[config.mk]
export PLATFORM = asap7
export DESIGN_NAME = traffic_phase_ctrl
export DESIGN_NICKNAME = d
export VERILOG_FILES = /design/src/rtl/traffic_pkg.sv /design/src/rtl/tick_gen.sv /design/src/rtl/traffic_phase_ctrl.sv
export SDC_FILE = /design/constraint.sdc
export NUM_CORES = 1
export LEC_CHECK = 0
export ABC_CLOCK_PERIOD_IN_PS = 310
export BUFFER_PORTS_ARGS = -buffer_cell BUFx2_ASAP7_75t_R
export CAP_MARGIN = 20
export CORE_MARGIN = 0.5
export CORE_UTILIZATION = 59
export CORNER = BC
export DETAILED_ROUTE_END_ITERATION = 8
export PLACE_DENSITY = 0.78
export SLEW_MARGIN = 20
export SYNTH_ARGS = -nofsm -noshare
export SYNTH_HDL_FRONTEND = slang
export SYNTH_SLANG_ARGS = --single-unit
[constraint.sdc]
# times in ps, capacitances in fF
create_clock -name clk -period 310 [get_ports clk]
set_input_delay 15.5 -clock clk [delete_from_list [all_inputs] [get_ports clk]]
set_output_delay 15.5 -clock clk [all_outputs]
set_load 5 [all_outputs]
[src/rtl/traffic_pkg.sv]
// Shared definitions for the intersection sequencer: phase encodings, lamp bit
// positions and default phase durations (seconds).
package traffic_pkg;

  localparam int DUR_W = 5;

  localparam int LIGHT_R = 2;
  localparam int LIGHT_Y = 1;
  localparam int LIGHT_G = 0;

  localparam logic [2:0] LAMP_R = 3'(1 << LIGHT_R);
  localparam logic [2:0] LAMP_Y = 3'(1 << LIGHT_Y);
  localparam logic [2:0] LAMP_G = 3'(1 << LIGHT_G);

  localparam int DEF_MAIN_GREEN_SEC = 18;
  localparam int DEF_SIDE_GREEN_SEC = 12;
  localparam int DEF_YELLOW_SEC     = 3;
  localparam int DEF_ALL_RED_SEC    = 1;
  localparam int DEF_WALK_SEC       = 8;

  typedef enum logic [2:0] {
    MAIN_GREEN  = 3'd0,
    MAIN_YELLOW = 3'd1,
    ALL_RED_M   = 3'd2,
    SIDE_GREEN  = 3'd3,
    SIDE_YELLOW = 3'd4,
    ALL_RED_S   = 3'd5,
    PED_WALK    = 3'd6,
    FLASH       = 3'd7
  } phase_t;

endpackage

[src/rtl/tick_gen.sv]
// Free-running divider: one-cycle tick every CLK_PER_TICK clocks, first tick
// CLK_PER_TICK-1 cycles after reset release.
module tick_gen #(
  parameter int CLK_PER_TICK = 50_000_000
) (
  input  logic clk,
  input  logic rst_n,
  output logic tick
);
  localparam int CNT_W = (CLK_PER_TICK > 1) ? $clog2(CLK_PER_TICK) : 1;
  localparam logic [CNT_W-1:0] LAST = CNT_W'(CLK_PER_TICK - 1);

  logic [CNT_W-1:0] cnt;

  always_ff @(posedge clk or negedge rst_n) begin
    if (!rst_n) begin
      cnt <= '0;
    end else if (cnt == LAST) begin
      cnt <= '0;
    end else begin
      cnt <= cnt + CNT_W'(1);
    end
  end

  assign tick = (cnt == LAST);

endmodule

[src/rtl/traffic_phase_ctrl.sv]
// Phase sequencer for main road, side road and pedestrian crossing; drives the
// external countdown timer with tick and the reload value of the next phase.
module traffic_phase_ctrl
  import traffic_pkg::*;
#(
  parameter int CLK_PER_TICK   = 50_000_000,
  parameter int MAIN_GREEN_SEC = DEF_MAIN_GREEN_SEC,
  parameter int SIDE_GREEN_SEC = DEF_SIDE_GREEN_SEC,
  parameter int YELLOW_SEC     = DEF_YELLOW_SEC,
  parameter int ALL_RED_SEC    = DEF_ALL_RED_SEC,
  parameter int WALK_SEC       = DEF_WALK_SEC
) (
  input  logic             clk,
  input  logic             rst_n,
  input  logic             ped_req,
  input  logic             flash_mode,
  input  logic             finish,
  output logic             tick,
  output logic [DUR_W-1:0] light_second,
  output logic [2:0]       main_light,
  output logic [2:0]       side_light,
  output logic             walk,
  output logic [2:0]       phase
);
  phase_t state, succ;
  logic   ped_s1, ped_s2, ped_d, ped_rise, ped_pending;
  logic   flash_s1, flash_sync, flash_phase;
  logic   adv, step;

  function automatic logic [DUR_W-1:0] reload_of(input phase_t s);
    case (s)
      MAIN_GREEN:              return DUR_W'(MAIN_GREEN_SEC);
      SIDE_GREEN:              return DUR_W'(SIDE_GREEN_SEC);
      MAIN_YELLOW, SIDE_YELLOW: return DUR_W'(YELLOW_SEC);
      ALL_RED_M, ALL_RED_S:    return DUR_W'(ALL_RED_SEC);
      PED_WALK:                return DUR_W'(WALK_SEC);
      default:                 return '0;
    endcase
  endfunction

  tick_gen #(.CLK_PER_TICK(CLK_PER_TICK)) u_tick_gen (
    .clk  (clk),
    .rst_n(rst_n),
    .tick (tick)
  );

  assign adv      = tick & finish;
  assign ped_rise = ped_s2 & ~ped_d;
  // FLASH keeps the timer parked at 0, so it leaves on any tick.
  assign step     = (state == FLASH) ? tick : adv;

  always_comb begin
    succ = state;
    case (state)
      MAIN_GREEN:  succ = MAIN_YELLOW;
      MAIN_YELLOW: succ = ALL_RED_M;
      ALL_RED_M:   succ = flash_sync ? FLASH : SIDE_GREEN;
      SIDE_GREEN:  succ = SIDE_YELLOW;
      SIDE_YELLOW: succ = ALL_RED_S;
      ALL_RED_S:   succ = flash_sync ? FLASH : (ped_pending ? PED_WALK : MAIN_GREEN);
      PED_WALK:    succ = MAIN_GREEN;
      FLASH:       succ = flash_sync ? FLASH : ALL_RED_S;
      default:     succ = MAIN_GREEN;
    endcase
  end

  always_ff @(posedge clk or negedge rst_n) begin
    if (!rst_n) begin
      ped_s1     <= 1'b0;
      ped_s2     <= 1'b0;
      ped_d      <= 1'b0;
      flash_s1   <= 1'b0;
      flash_sync <= 1'b0;
    end else begin
      ped_s1     <= ped_req;
      ped_s2     <= ped_s1;
      ped_d      <= ped_s2;
      flash_s1   <= flash_mode;
      flash_sync <= flash_s1;
    end
  end

  always_ff @(posedge clk or negedge rst_n) begin
    if (!rst_n) begin
      state       <= MAIN_GREEN;
      ped_pending <= 1'b0;
      flash_phase <= 1'b0;
    end else begin
      if (step) state <= succ;
      // Entering the walk consumes the request; a press in that same cycle is lost.
      if (adv && state == ALL_RED_S && succ == PED_WALK) begin
        ped_pending <= 1'b0;
      end else if (ped_rise && state != PED_WALK) begin
        ped_pending <= 1'b1;
      end
      if (state != FLASH) begin
        flash_phase <= 1'b0;
      end else if (tick) begin
        flash_phase <= ~flash_phase;
      end
    end
  end

  always_comb begin
    main_light = LAMP_R;
    side_light = LAMP_R;
    walk       = 1'b0;
    case (state)
      MAIN_GREEN:  main_light = LAMP_G;
      MAIN_YELLOW: main_light = LAMP_Y;
      SIDE_GREEN:  side_light = LAMP_G;
      SIDE_YELLOW: side_light = LAMP_Y;
      PED_WALK:    walk       = 1'b1;
      FLASH: begin
        main_light = flash_phase ? LAMP_Y : 3'b000;
        side_light = flash_phase ? LAMP_R : 3'b000;
      end
      default: ;
    endcase
  end

  assign light_second = reload_of(succ);
  assign phase        = state;

endmodule

### Word level (Yosys, flattened, before mapping)

Index checks and enable logic that the tools add are counted.

| operators by class | value |
|---|---|
| multiply operators | 0 |
| reductions and logical operators | 9 |
| bitwise operators | 4 |
| magnitude comparators | 0 |
| muxes and demuxes | 17 |
| equal/unequal tests | 16 |
| add/subtract/negate cells | 1 |
| divide/modulo/power cells | 0 |
| shift operators | 0 |

Operators by type and width:

| operator | number |
|---|---|
| $add 26x1->26 const B | 1 |
| $eq 26x26->1 const B | 1 |
| $mux 26 | 1 |
| $pmux 5 s5 | 1 |
| $pmux 3 s8 | 1 |
| $eq 3x3->1 const B | 7 |
| $pmux 3 s3 | 2 |
| $eq 3x2->1 const B | 4 |
| $mux 3 | 4 |
| $eq 3x1->1 const B | 2 |
| $logic_not 3->1 | 2 |
| $mux 1 | 6 |
| $ne 3x3->1 const B | 2 |
| $mux 2 | 2 |
| $reduce_bool 2->1 | 2 |
| $reduce_or 2->1 | 2 |
| $logic_and 1x1->1 | 3 |
| $and 1x1->1 | 2 |
| $not 1->1 | 2 |

| word-level totals | value |
|---|---|
| RAM bits | 0 |
| latch bits | 0 |
| memories kept | 0 |
| bits in read-only memories | 0 |
| word-level logic and storage cells | 56 |
| bits of input ports | 5 |
| output and inout bits | 16 |
| bits in registers | 36 |

### Logic depth before layout (Yosys ltp)

Gate-level depths: netlist (run 1).

| logic depth | value |
|---|---|
| depth after elaboration | 6 |
| mapped depth | 7 |
| mapped depth without buffers | 5 |

### Cells and area by module

Synthesis (run 1) repeated with hierarchy kept, for this count alone.

| unflattened totals | value |
|---|---|
| cell total of the unflattened synthesis | 198 |
| area, all modules | 30.166 µm² |

Modules (own cells, without submodules):

| module | times used | cells each | seq. area each (µm²) | area an instance (µm²) |
|---|---|---|---|---|
| tick_gen | 1 | 126 | 9.856 | 20.266 |
| traffic_phase_ctrl | 1 | 72 | 3.791 | 9.900 |

### Worst setup path before layout (run 1)

Ideal clock, no wire load.

| path | value |
|---|---|
| path kind | register to register |
| from | register u_tick_gen.cnt[0] |
| to | register u_tick_gen.cnt[17] |
| path buffers | 1 |
| required time | 295.4 ps |
| stages on the path, launching flop included | 7 |
| clock period less this slack | 225.7 ps |
| setup time | 14.6 ps |
| data arrival time | 211.1 ps |
| slack | 84.3 ps |
| cell sequence | DFFASRHQNx1 -> OR5x2 -> OR4x1 -> BUFx6f -> OR3x1 -> XOR2x2 -> AND2x2 |

| on the way | value |
|---|---|
| cells in the longest elaborated chain, start to end | 2 |
| elaborated cells on any way between the ends | 3 |
| those cells by class | 1 x add/sub; 1 x eq/ne; 1 x mux |

Ends and longest elaborated chain:

| item | line | RTL |
|---|---|---|
| start, declared | tick_gen.sv:13 | `logic [CNT_W-1:0] cnt;` |
| start signal, assigned | tick_gen.sv:21 | `cnt <= cnt + CNT_W'(1);` |
| $add 26x1->26 or $eq 26x26->1 (tied branches) | tick_gen.sv:21, tick_gen.sv:18 |  |
| $mux 26 (*) | tick_gen.sv:18 | `end else if (cnt == LAST) begin` |

Mark *: on every way between the ends. The rest lies on a longest branch, timed or not.
A chain may end at the register's enable or synchronous reset.

### Final worst setup path (run 1)

| path | value |
|---|---|
| from | register u_tick_gen.cnt[0] |
| to | output tick |

| on the way | value |
|---|---|
| cells in the longest elaborated chain, start to end | 1 |

Ends and longest elaborated chain:

| item | line | RTL |
|---|---|---|
| $eq 26x26->1 | tick_gen.sv:25 | `assign tick = (cnt == LAST);` |
| end, declared | traffic_phase_ctrl.sv:18 | `output logic tick,` |

Every way passes these cells.

==> summary.txt, run 1 <==
Run status
  – Status: complete, no violations

Power and ir drop
  – LEAKAGE: 16.2 nW
  – Power Total: 0.000243 W
  – Peak supply drop: 1.82 mV
  – Power per cell area: 7290 mW/mm2

Worst setup path
  – CP bufs+invs: 2
  – Setup crit start kind: flop
  – CP delay by family, top: simple AND/OR/NAND/NOR gates
  – Setup CP Type: reg2out
  – Critical path's slowest cell: DFFASRHQNx1
  – Worst path required time: 295 ps
  – Critical path endpoint category: output pin
  – CP cell instances: OR5x2 > OR2x6 > OR5x1 > INVx1 > BUFx2
  – Crit path largest cell delay: 57 ps
  – Critical path arrival: 259 ps
  – Highest fanout seen on the critical path: 8

GRT
  – M4 GRT Util: 2.09%
  – GR Util M3: 20.3%
  – Total grt overflow: 0
  – Busiest layer in global routing: M2
  – GRT Overall Usage: 9.45%
  – Vias in the first global route: 1715
  – First-pass GRT wire length: 727 um
  – Pin count of the biggest net entering global routing: 37
  – GRT M2 Usage: 21.2%

Floorplanning
  – DIE AREA: 62.6 um2
  – I/O Pins: 21
  – Core Footprint: 46.3 um2
  – Row count: 25
  – Initial core utilization: 60.9%
  – Die H: 7.91 um
  – Overall die width: 7.91 um

Clocking
  – Htree depth: 2
  – Clock buffer count from CTS: 5
  – Worst skew pair latency: 37 ps
  – Post-CTS Setup Inserts: 0
  – CTS root buffer: BUFx2
  – Post-CTS Resized: 0
  – Sink Count: 36
  – Clk buf depth: 2
  – Reg clk slew, reported paths: 22 ps
  – # hold bufs at CTS: 7
  – CTS tree: built

Drt
  – Drt first pass iters: 2
  – DRT iter0 DRCs: 38
  – Remaining DRCs: 0
  – Wire length per cell: 1.49 um
  – Via count: 1854
  – Drt total wl: 437 um
  – Antenna Nets Post-Route: 0
  – Vias per cell: 6.33

Placed design
  – RePlAce Congestion: 0.537
  – DP Wirelength: 319 um
  – Pre-CTS setup slack: 68.0 ps
  – Placed cell count: 279
  – Port Buf Inserts: 20

Cells and area
  – Synth-to-layout area growth: 18.1%
  – Fin nets: 248
  – Layout cell share with drive strength beyond 1: 33.3%
  – # diodes: 0
  – Final core utilization: 71.9%
  – Post-route insts no fill: 293

Timing
  – Fin crit share: 88.7%
  – Worst-Margin Slew: 118 ps
  – Worst Clk Skew: 3.15 ps
  – Setup TNS: 0 ps
  – RSZ-0062 raised after global routing: false
  – Max-slew violation count: 0
  – Setup WS post-layout: 35.1 ps
  – Hold Fails Final Rpt: 0
  – Max Clk Rate: 3640 MHz
  – Setup violations, final: 0
  – Rel. slew slack: 63.3%
  – Tmin final: 275 ps

Flow run
  – Max-cap violations: 0

Synth
  – Top cell type's share of synthesized area: 48.4%
  – Post-synth top cells: 36 x DFFASRHQNx1, 17 x OR3x1, 16 x XOR2x2, 15 x AND2x2
  – Post-Syn Area: 28.2 um2
  – Synth top area cells: DFFASRHQNx1 48%, XOR2x2 9.1%, OR3x1 5.3%, OAI21x1 5.0%, AND2x2 4.7%
  – Seq/Total Area, Yosys: 48.4%
  – Synth cell types: 27
  – Ys flop type: DFFASRHQNx1
  – Syn avg cell area: 0.157 um2
  – Yosys warns: 1
  – Count leader, synth: DFFASRHQNx1
  – Syn Inst Count: 180
  – Seq cells post-synth: 36
  – Post-synth top area cell: DFFASRHQNx1
  – Asr flop ratio synth: 100%

Min path
  – Worst Hold Class: in2reg
-- power by group --
| part | internal [W] | switching (W) | total, W |
|---|---|---|---|
| Combinational | 0.00000867 | 0.0000179 | 0.0000265 |
| Sequential | 0.000112 | 0.000000704 | 0.000113 |
| Clock | 0.0000507 | 0.0000531 | 0.000104 |
| Total | 0.000171 | 0.0000717 | 0.000243 |
-- through the flow --
| step | hold slack [ps] | area [um2] |
|---|---|---|
| 6_report | 2.15 | 33.3 |
| 5_1_grt | 1.38 | 33.3 |
| 4_1_cts | 2.07 | 33.3 |
| 3_5_place_dp | 16.6 | 32.1 |
| 3_3_place_gp | 16.6 | 32.1 |
| 2_1_floorplan | -1.40 | 29.7 |
-- layout make-up --
type,count,area (um2)
flip-flops and latches,36,13.6
multi-input cells,123,13.2
fillers,230,13.0
repair buffers,29,2.14
tie cells,36,1.57
well taps,50,1.46
clock buffers,7,0.714
inverters,12,0.525
-- worst paths after layout --
path,from,end,slack [ps],cells after the start
max,u_tick_gen.cnt[0],tick,35,5
max reg2reg,u_tick_gen.cnt[0],phase[0],64,6
min reg2reg,flash_s1,flash_sync,32,1
min,finish,phase[1],2,4
max in group asynchronous,rst_n,ped_pending,278,2
min in group asynchronous,rst_n,u_tick_gen.cnt[21],5,2
-- logic make-up (layout without fill, tap and decap cells) --
| family | after synthesis | in the layout | share of synthesized area [%] |
|---|---|---|---|
| AO/OA/AOI/OAI | 26 | 26 | 10.4 |
| XOR/XNOR | 17 | 17 | 9.72 |
| buffers and inverters | 20 | 48 | 4.50 |
| flip-flops | 36 | 36 | 48.4 |
| other | 1 | 36 | 0.155 |
| AND/OR/NAND/NOR | 80 | 80 | 26.8 |
-- state kept, by name (all words and copies together), names as in the netlist --
signal,flops
ped_s1,1
ped_pending,1
flash_phase,1
ped_d,1
u_tick_gen.cnt,26
flash_sync,1
phase,3
flash_s1,1
ped_s2,1
-- tightest hold or removal path: cells and delay by family --
family	cells	cell delay (ps)
AO/OA/AOI/OAI	2	16
buffers and inverters	1	14
AND/OR/NAND/NOR	1	7
-- placed cells by master (no fill, tap or decap), types with 5 or more instances in the layout --
master / netlist / layout
INVx1: 12 / 12
XOR2x2: 16 / 16
BUFx2: 5 / 32
TIEHIx1: 1 / 36
OR4x1: 9 / 9
DFFASRHQNx1: 36 / 36
AND2x2: 15 / 15
OR3x1: 17 / 17
NAND2x1: 11 / 11
OR5x1: 5 / 5
OAI21x1: 12 / 12
OA21x2: 5 / 5
AND3x1: 7 / 7
OR2x2: 6 / 6
-- per-layer routing --
metal | vias to the layer above | routed length [um]
M1 | 701 | -
M2 | 1025 | 154
M3 | 107 | 237
M4 | 21 | 32
M5 | 0 | 14
M6 | 0 | 0
M7 | - | 0
No activity file was read; power rests on OpenSTA's default activity.
==> run 2: changes to the inputs <==
--- a/config.mk
+++ b/config.mk
@@ -5,14 +5,14 @@
 export SDC_FILE = /design/constraint.sdc
 export NUM_CORES = 1
 export LEC_CHECK = 0
-export ABC_CLOCK_PERIOD_IN_PS = 310
+export ABC_CLOCK_PERIOD_IN_PS = 240
 export BUFFER_PORTS_ARGS = -buffer_cell BUFx2_ASAP7_75t_R
 export CAP_MARGIN = 20
 export CORE_MARGIN = 0.5
-export CORE_UTILIZATION = 59
+export CORE_UTILIZATION = 53
 export CORNER = BC
 export DETAILED_ROUTE_END_ITERATION = 8
-export PLACE_DENSITY = 0.78
+export PLACE_DENSITY = 0.74
 export SLEW_MARGIN = 20
 export SYNTH_ARGS = -nofsm -noshare
 export SYNTH_HDL_FRONTEND = slang
==> constraint.sdc (replaced) <==
# times in ps, capacitances in fF
create_clock -name clk -period 240 [get_ports clk]
set_input_delay 12 -clock clk [delete_from_list [all_inputs] [get_ports clk]]
set_output_delay 12 -clock clk [all_outputs]
set_load 5 [all_outputs]
==> summary.txt, run 2 (synthesis results as in run 1) <==
Cells and area
  – # fillers: 273
  – Layout cell share with drive strength beyond 1: 37.8%
  – Most frequent cells in the layout: 36 x DFFASRHQNx1, 36 x TIEHIx1, 32 x BUFx2, 17 x OR3x1, 17 x BUFx3
  – Max reg flops: 26
  – Design Area, Final: 34.8 um2
  – # diodes: 0
  – Largest Register: u_tick_gen.cnt
  – Fin nets: 264
  – Synth-to-layout area growth: 23.4%

Worst setup path
  – Critical path endpoint category: flop
  – Path depth of the worst reg2reg path: 7
  – Highest fanout seen on the critical path: 5
  – Setup CP Type: reg2reg
  – Critical path arrival: 261 ps
  – Worst path required time: 263 ps
  – Setup crit start kind: flop
  – R2r setup slk: 3 ps

Power and ir drop
  – Peak supply drop: 2.14 mV
  – Power per cell area: 9020 mW/mm2
  – LEAKAGE: 18.5 nW

Timing
  – Worst-Margin Slew: 117 ps
  – Tmin final: 237 ps
  – Setup TNS: 0 ps
  – Worst Clk Skew: 3.54 ps
  – Setup violations, final: 0
  – Min Hold Slack: -1.36 ps
  – Fin crit share: 98.9%
  – Rel. slew slack: 63.5%
  – RSZ-0062 raised after global routing: true
  – Hold Fails Final Rpt: 3
  – Max-slew violation count: 0
  – Max Clk Rate: 4210 MHz

Clocking
  – Sink Count: 36
  – Clk buf depth: 2
  – Reg clk slew, reported paths: 23 ps
  – CTS root buffer: BUFx2
  – Worst skew pair latency: 37 ps
  – Clock buffer count from CTS: 5
  – Htree depth: 2
  – CTS tree: built

Drt
  – Wire length per cell: 1.40 um
  – Remaining DRCs: 0
  – Drt first pass iters: 4
  – Vias per cell: 6.10
  – Antenna Nets Post-Route: 0
  – DRT iter0 DRCs: 45
  – Drt total wl: 435 um
  – Via count: 1896

Placed design
  – DP Wirelength: 332 um
  – Placement Cell Area: 33.2 um2
  – Port Buf Inserts: 20
  – RePlAce Congestion: 0.504

Floorplanning
  – DIE AREA: 68.8 um2
  – Row count: 26
  – Initial core utilization: 55.5%
  – Overall die width: 8.29 um
  – Die H: 8.29 um
  – I/O Pins: 21
  – Core Footprint: 50.8 um2

GRT
  – Pin count of the biggest net entering global routing: 37
  – First-pass GRT wire length: 738 um
  – Vias in the first global route: 1724
  – GRT Overall Usage: 8.53%
  – Total grt overflow: 0

Min path
  – Worst Hold Class: in2async

Run status
  – Status: finished with violations
  – Failing checks: hold timing

Flow run
  – Max-cap violations: 0
## run 2: what timing repair did
| action | CTS | global route |
|---|---|---|
| setup buffers | 3 | 0 |
| hold buffers | 8 | 0 |
| gates resized for setup | 1 | 2 |
| gates cloned | 0 | 0 |
| hold endpoints to repair | 39 | 0 |
| pin swaps | 1 | 1 |
| endpoints found under the setup margin | 1 | 3 |
## run 2: cell type report
cell class / instances / area (um2) / area share (%)
clock buffers: 7 / 0.714 / 2.05
inverters: 12 / 0.525 / 1.51
multi-input cells: 123 / 13.3 / 38.1
flip-flops and latches: 36 / 13.6 / 39.2
well taps: 52 / 1.52 / 4.36
tie cells: 36 / 1.57 / 4.52
repair buffers: 45 / 3.57 / 10.3
## run 2: worst max-delay path, cell delays in order (launching register included)
cell and delay, ps:
DFFASRHQNx1 45, OR5x2 45, OR2x6 23, OR5x2 40
BUFx3 18, BUFx3 16, OR3x1 23, AOI22x1 11
## run 2: final timing paths
kind | endpoint | startpoint
hold / removal | phase[2] | rst_n
min in group clk | flash_s1 | flash_mode
setup / recovery | phase[1] | u_tick_gen.cnt[1]
setup reg to reg | phase[1] | u_tick_gen.cnt[1]
hold reg to reg | flash_sync | flash_s1
max in group asynchronous | u_tick_gen.cnt[16] | rst_n
## run 2: stage by stage
| stage | total power [W] | worst slack [ps] | hold WS [ps] | utilization (%) | std cells |
|---|---|---|---|---|---|
| final | 0.000314 | 2.74 | -1.36 | 68.5 | 311 |
| after global routing | 0.000323 | -2.75 | 1.10 | 68.5 | 311 |
| after CTS | 0.000315 | 0.993 | 3.90 | 68.4 | 311 |
| after detailed placement | 0.000182 | 11.7 | 13.1 | 65.3 | 293 |
| after global placement | 0.000182 | 15.1 | 13.1 | 65.3 | 293 |
| after floorplan | 0.000172 | 14.3 | -4.90 | - | 215 |
## run 2: where the power goes
group	total (W)	switching, W	internal (W)
sequential	0.000146	0.00000115	0.000144
combinational	0.0000347	0.0000229	0.0000119
clock	0.000134	0.0000683	0.0000654
## run 2: routing by layer
| metal | up-vias | global-route usage (%) | wire [um] |
|---|---|---|---|
| M7 | - | 0 | 0 |
| M4 | 21 | 2.69 | 39 |
| M5 | 0 | 2.82 | 12 |
| M1 | 733 | - | - |
| M6 | 0 | 0 | 0 |
| M2 | 1026 | 20.7 | 165 |
| M3 | 116 | 16.0 | 217 |
==> run 3: changes to the inputs <==
--- a/config.mk
+++ b/config.mk
@@ -5,14 +5,15 @@
 export SDC_FILE = /design/constraint.sdc
 export NUM_CORES = 1
 export LEC_CHECK = 0
+export ABC_AREA = 1
 export ABC_CLOCK_PERIOD_IN_PS = 240
 export BUFFER_PORTS_ARGS = -buffer_cell BUFx2_ASAP7_75t_R
 export CAP_MARGIN = 20
 export CORE_MARGIN = 0.5
-export CORE_UTILIZATION = 53
+export CORE_UTILIZATION = 54
 export CORNER = BC
 export DETAILED_ROUTE_END_ITERATION = 8
-export PLACE_DENSITY = 0.74
+export PLACE_DENSITY = 0.75
 export SLEW_MARGIN = 20
 export SYNTH_ARGS = -nofsm -noshare
 export SYNTH_HDL_FRONTEND = slang
==> summary.txt, run 3 <==
Worst setup path
  – Critical path's slowest cell: DFFASRHQNx1
  – Highest fanout seen on the critical path: 6
  – Setup CP Type: reg2out
  – Critical Path Sink: light_second[0]
  – Critical path endpoint category: output pin
  – Reg-to-reg endpoint: u_tick_gen.cnt[23]
  – Path depth of the worst reg2reg path: 8
  – CP cell instances: INVx4 > NAND2x1 > NOR2x1 > NOR2x1 > NAND3x2 > INVx2 > OAI21x1 > OAI21x1 > BUFx2
  – Critical register-to-register path startpoint: u_tick_gen.cnt[9]
  – Critical path arrival: 221 ps
  – Setup crit start kind: flop
  – Worst path required time: 228 ps
  – Setup crit start: phase[0]
  – R2r setup slk: 33 ps
  – Crit path largest cell delay: 54 ps

Timing
  – Rel. slew slack: 64.4%
  – Hold Fails Final Rpt: 0
  – Min Hold Slack: 3.71 ps
  – Setup violations, final: 0
  – Worst-Margin Slew: 114 ps
  – Setup TNS: 0 ps
  – Max Clk Rate: 4280 MHz
  – Fin crit share: 97.2%
  – Tmin final: 233 ps
  – Worst Clk Skew: 3.31 ps
  – Max-slew violation count: 0

GRT
  – Total grt overflow: 0
  – Vias in the first global route: 2067
  – Pin count of the biggest net entering global routing: 37
  – GRT Overall Usage: 8.86%
  – First-pass GRT wire length: 889 um

Drt
  – Length of routed wiring on M2: 222 um
  – M3 WL post-DR: 265 um
  – Drt total wl: 529 um
  – Via count: 2168
  – Antenna Nets Post-Route: 0
  – DR WL M4: 30 um
  – DRT iter0 DRCs: 17
  – Remaining DRCs: 0
  – Vias per cell: 5.74
  – Drt first pass iters: 3
  – Wire length per cell: 1.40 um

Placed design
  – Placed cell count: 358
  – Port Buf Inserts: 20
  – Placement Cell Area: 38.8 um2
  – RePlAce Congestion: 0.572
  – DP Wirelength: 404 um

Synth
  – Post-synth top cells: 41 x NAND2x1, 39 x NOR2x1, 36 x DFFASRHQNx1, 32 x INVx1
  – Synth cell types: 29
  – Syn avg cell area: 0.139 um2
  – Ys flop type: DFFASRHQNx1
  – Post-synth top area cell: DFFASRHQNx1
  – Count leader, synth: NAND2x1
  – Post-Syn Area: 34.4 um2
  – Synth top area cells: DFFASRHQNx1 40%, NAND2x1 10%, NOR2x1 9.9%, NOR3x1 4.7%, XOR2x2 4.7%
  – Top cell type's share of synthesized area: 39.7%
  – Asr flop ratio synth: 100%
  – Yosys warns: 1
  – Seq cells post-synth: 36
  – Seq/Total Area, Yosys: 39.7%
  – Syn Inst Count: 248

Floorplanning
  – I/O Pins: 21
  – Core Footprint: 62.2 um2
  – Row count: 29
  – Die H: 8.98 um
  – Initial core utilization: 55.4%
  – DIE AREA: 80.7 um2
  – Overall die width: 8.98 um

Min path
  – Worst Hold Class: in2async

Cells and area
  – Synth-to-layout area growth: 18.9%
  – Layout cell share with drive strength beyond 1: 28.4%
  – Fin nets: 325
  – Reg area: 13.6 um2
  – Commonest non-fill, non-tap cell in the layout: NAND2x1
  – # diodes: 0
  – Design Area, Final: 40.9 um2
  – Largest Register: u_tick_gen.cnt
  – Max reg flops: 26
  – Final core utilization: 65.8%
  – Post-route insts no fill: 378
  – # fillers: 332
  – Most frequent cells in the layout: 41 x NAND2x1, 38 x NOR2x1, 36 x DFFASRHQNx1, 36 x TIEHIx1, 32 x BUFx2
  – Area of the multi-input gates: 18.8 um2

Flow run
  – Max-cap violations: 0

Run status
  – Status: complete, no violations

Power and ir drop
  – LEAKAGE: 20.8 nW
  – Peak supply drop: 2.36 mV
  – Power per cell area: 7160 mW/mm2

Clocking
  – CTS root buffer: BUFx2
  – Worst skew pair latency: 38 ps
  – CTS tree: built
  – Clock buffer count from CTS: 5
  – Sink Count: 36
  – Reg clk slew, reported paths: 23 ps
  – Clk buf depth: 2
  – Htree depth: 2
==> run 3: cell types whose count changed after synthesis, sizes merged, moves of 6 or more <==
cell   previous run  this run
OAI21            12         5
OR2               7         1
AND2             16         8
OR3              17         0
NAND3             1         7
OR4               9         2
AOI21             2         8
NOR3              0        11
NAND2            11        45
NOR2              4        46
INV              12        37
==> run 3: how the worst min path moves through the flow <==
stage,startpoint,endpoint,slack (ps),depth (start not counted)
2_1_floorplan,rst_n,flash_phase,-5,0
3_3_place_gp,flash_mode,flash_s1,13,1
3_5_place_dp,flash_mode,flash_s1,13,1
4_1_cts,rst_n,u_tick_gen.cnt[3],4,2
5_1_grt,rst_n,u_tick_gen.cnt[3],4,2
6_report,rst_n,u_tick_gen.cnt[1],4,2
==> run 3: worst max-delay path: cells and delay by family (launching register included) <==
kind | cells | cell delay, ps
AOI/OAI and AO/OA | 2 | 16
buffers and inverters | 3 | 45
and+or+nand+nor | 4 | 66
DFF | 1 | 54
==> run 3: repair_timing <==
| item | CTS | global route |
|---|---|---|
| pin swaps | 0 | 1 |
| endpoints found under the hold margin | 38 | 0 |
| endpoints found under the setup margin | 3 | 3 |
| resized for setup | 0 | 4 |
| hold buffers | 7 | 0 |
| gates cloned | 0 | 0 |
| setup buffers | 5 | 1 |
==> run 3: cell type report <==
| type | instances | area share, % |
|---|---|---|
| Inverter | 37 | 4.38 |
| Sequential cell | 36 | 33.4 |
| Timing Repair Buffer | 35 | 6.66 |
| Tie cell | 36 | 3.85 |
| Multi-Input combinational cell | 169 | 45.9 |
| Clock buffer | 7 | 1.75 |
| Tap cell | 58 | 4.13 |
==> run 3: metrics by stage <==
stage	setup slack [ps]	total power, W
2_1_floorplan	53.5	0.000151
3_3_place_gp	30.3	0.000158
3_5_place_dp	31.8	0.000158
4_1_cts	2.79	0.000295
5_1_grt	-0.860	0.000302
6_report	6.61	0.000293
==> run 3: routing by layer <==
layer / vias to the layer above / share of wire [%] / global-route usage, %
M1: 866 / - / -
M2: 1201 / 42 / 21.7
M3: 81 / 50 / 17.3
M4: 20 / 5.7 / 2.15
M5: 0 / 1.9 / 2.14
M6: 0 / 0 / 0
M7: - / 0 / 0
==> run 3: cells by family after synthesis <==
family | share of synthesized area [%]
other | 0.127
flip-flops | 39.7
AO/OA/AOI/OAI | 7.20
buffers and inverters | 6.61
XOR/XNOR | 5.64
AND/OR/NAND/NOR | 40.8
==> run 3: where the power goes <==
part | internal (W) | switching [W]
clock network | 0.0000655 | 0.0000717
registers | 0.000139 | 0.000000858
logic | 0.00000358 | 0.0000129
total | 0.000208 | 0.0000855
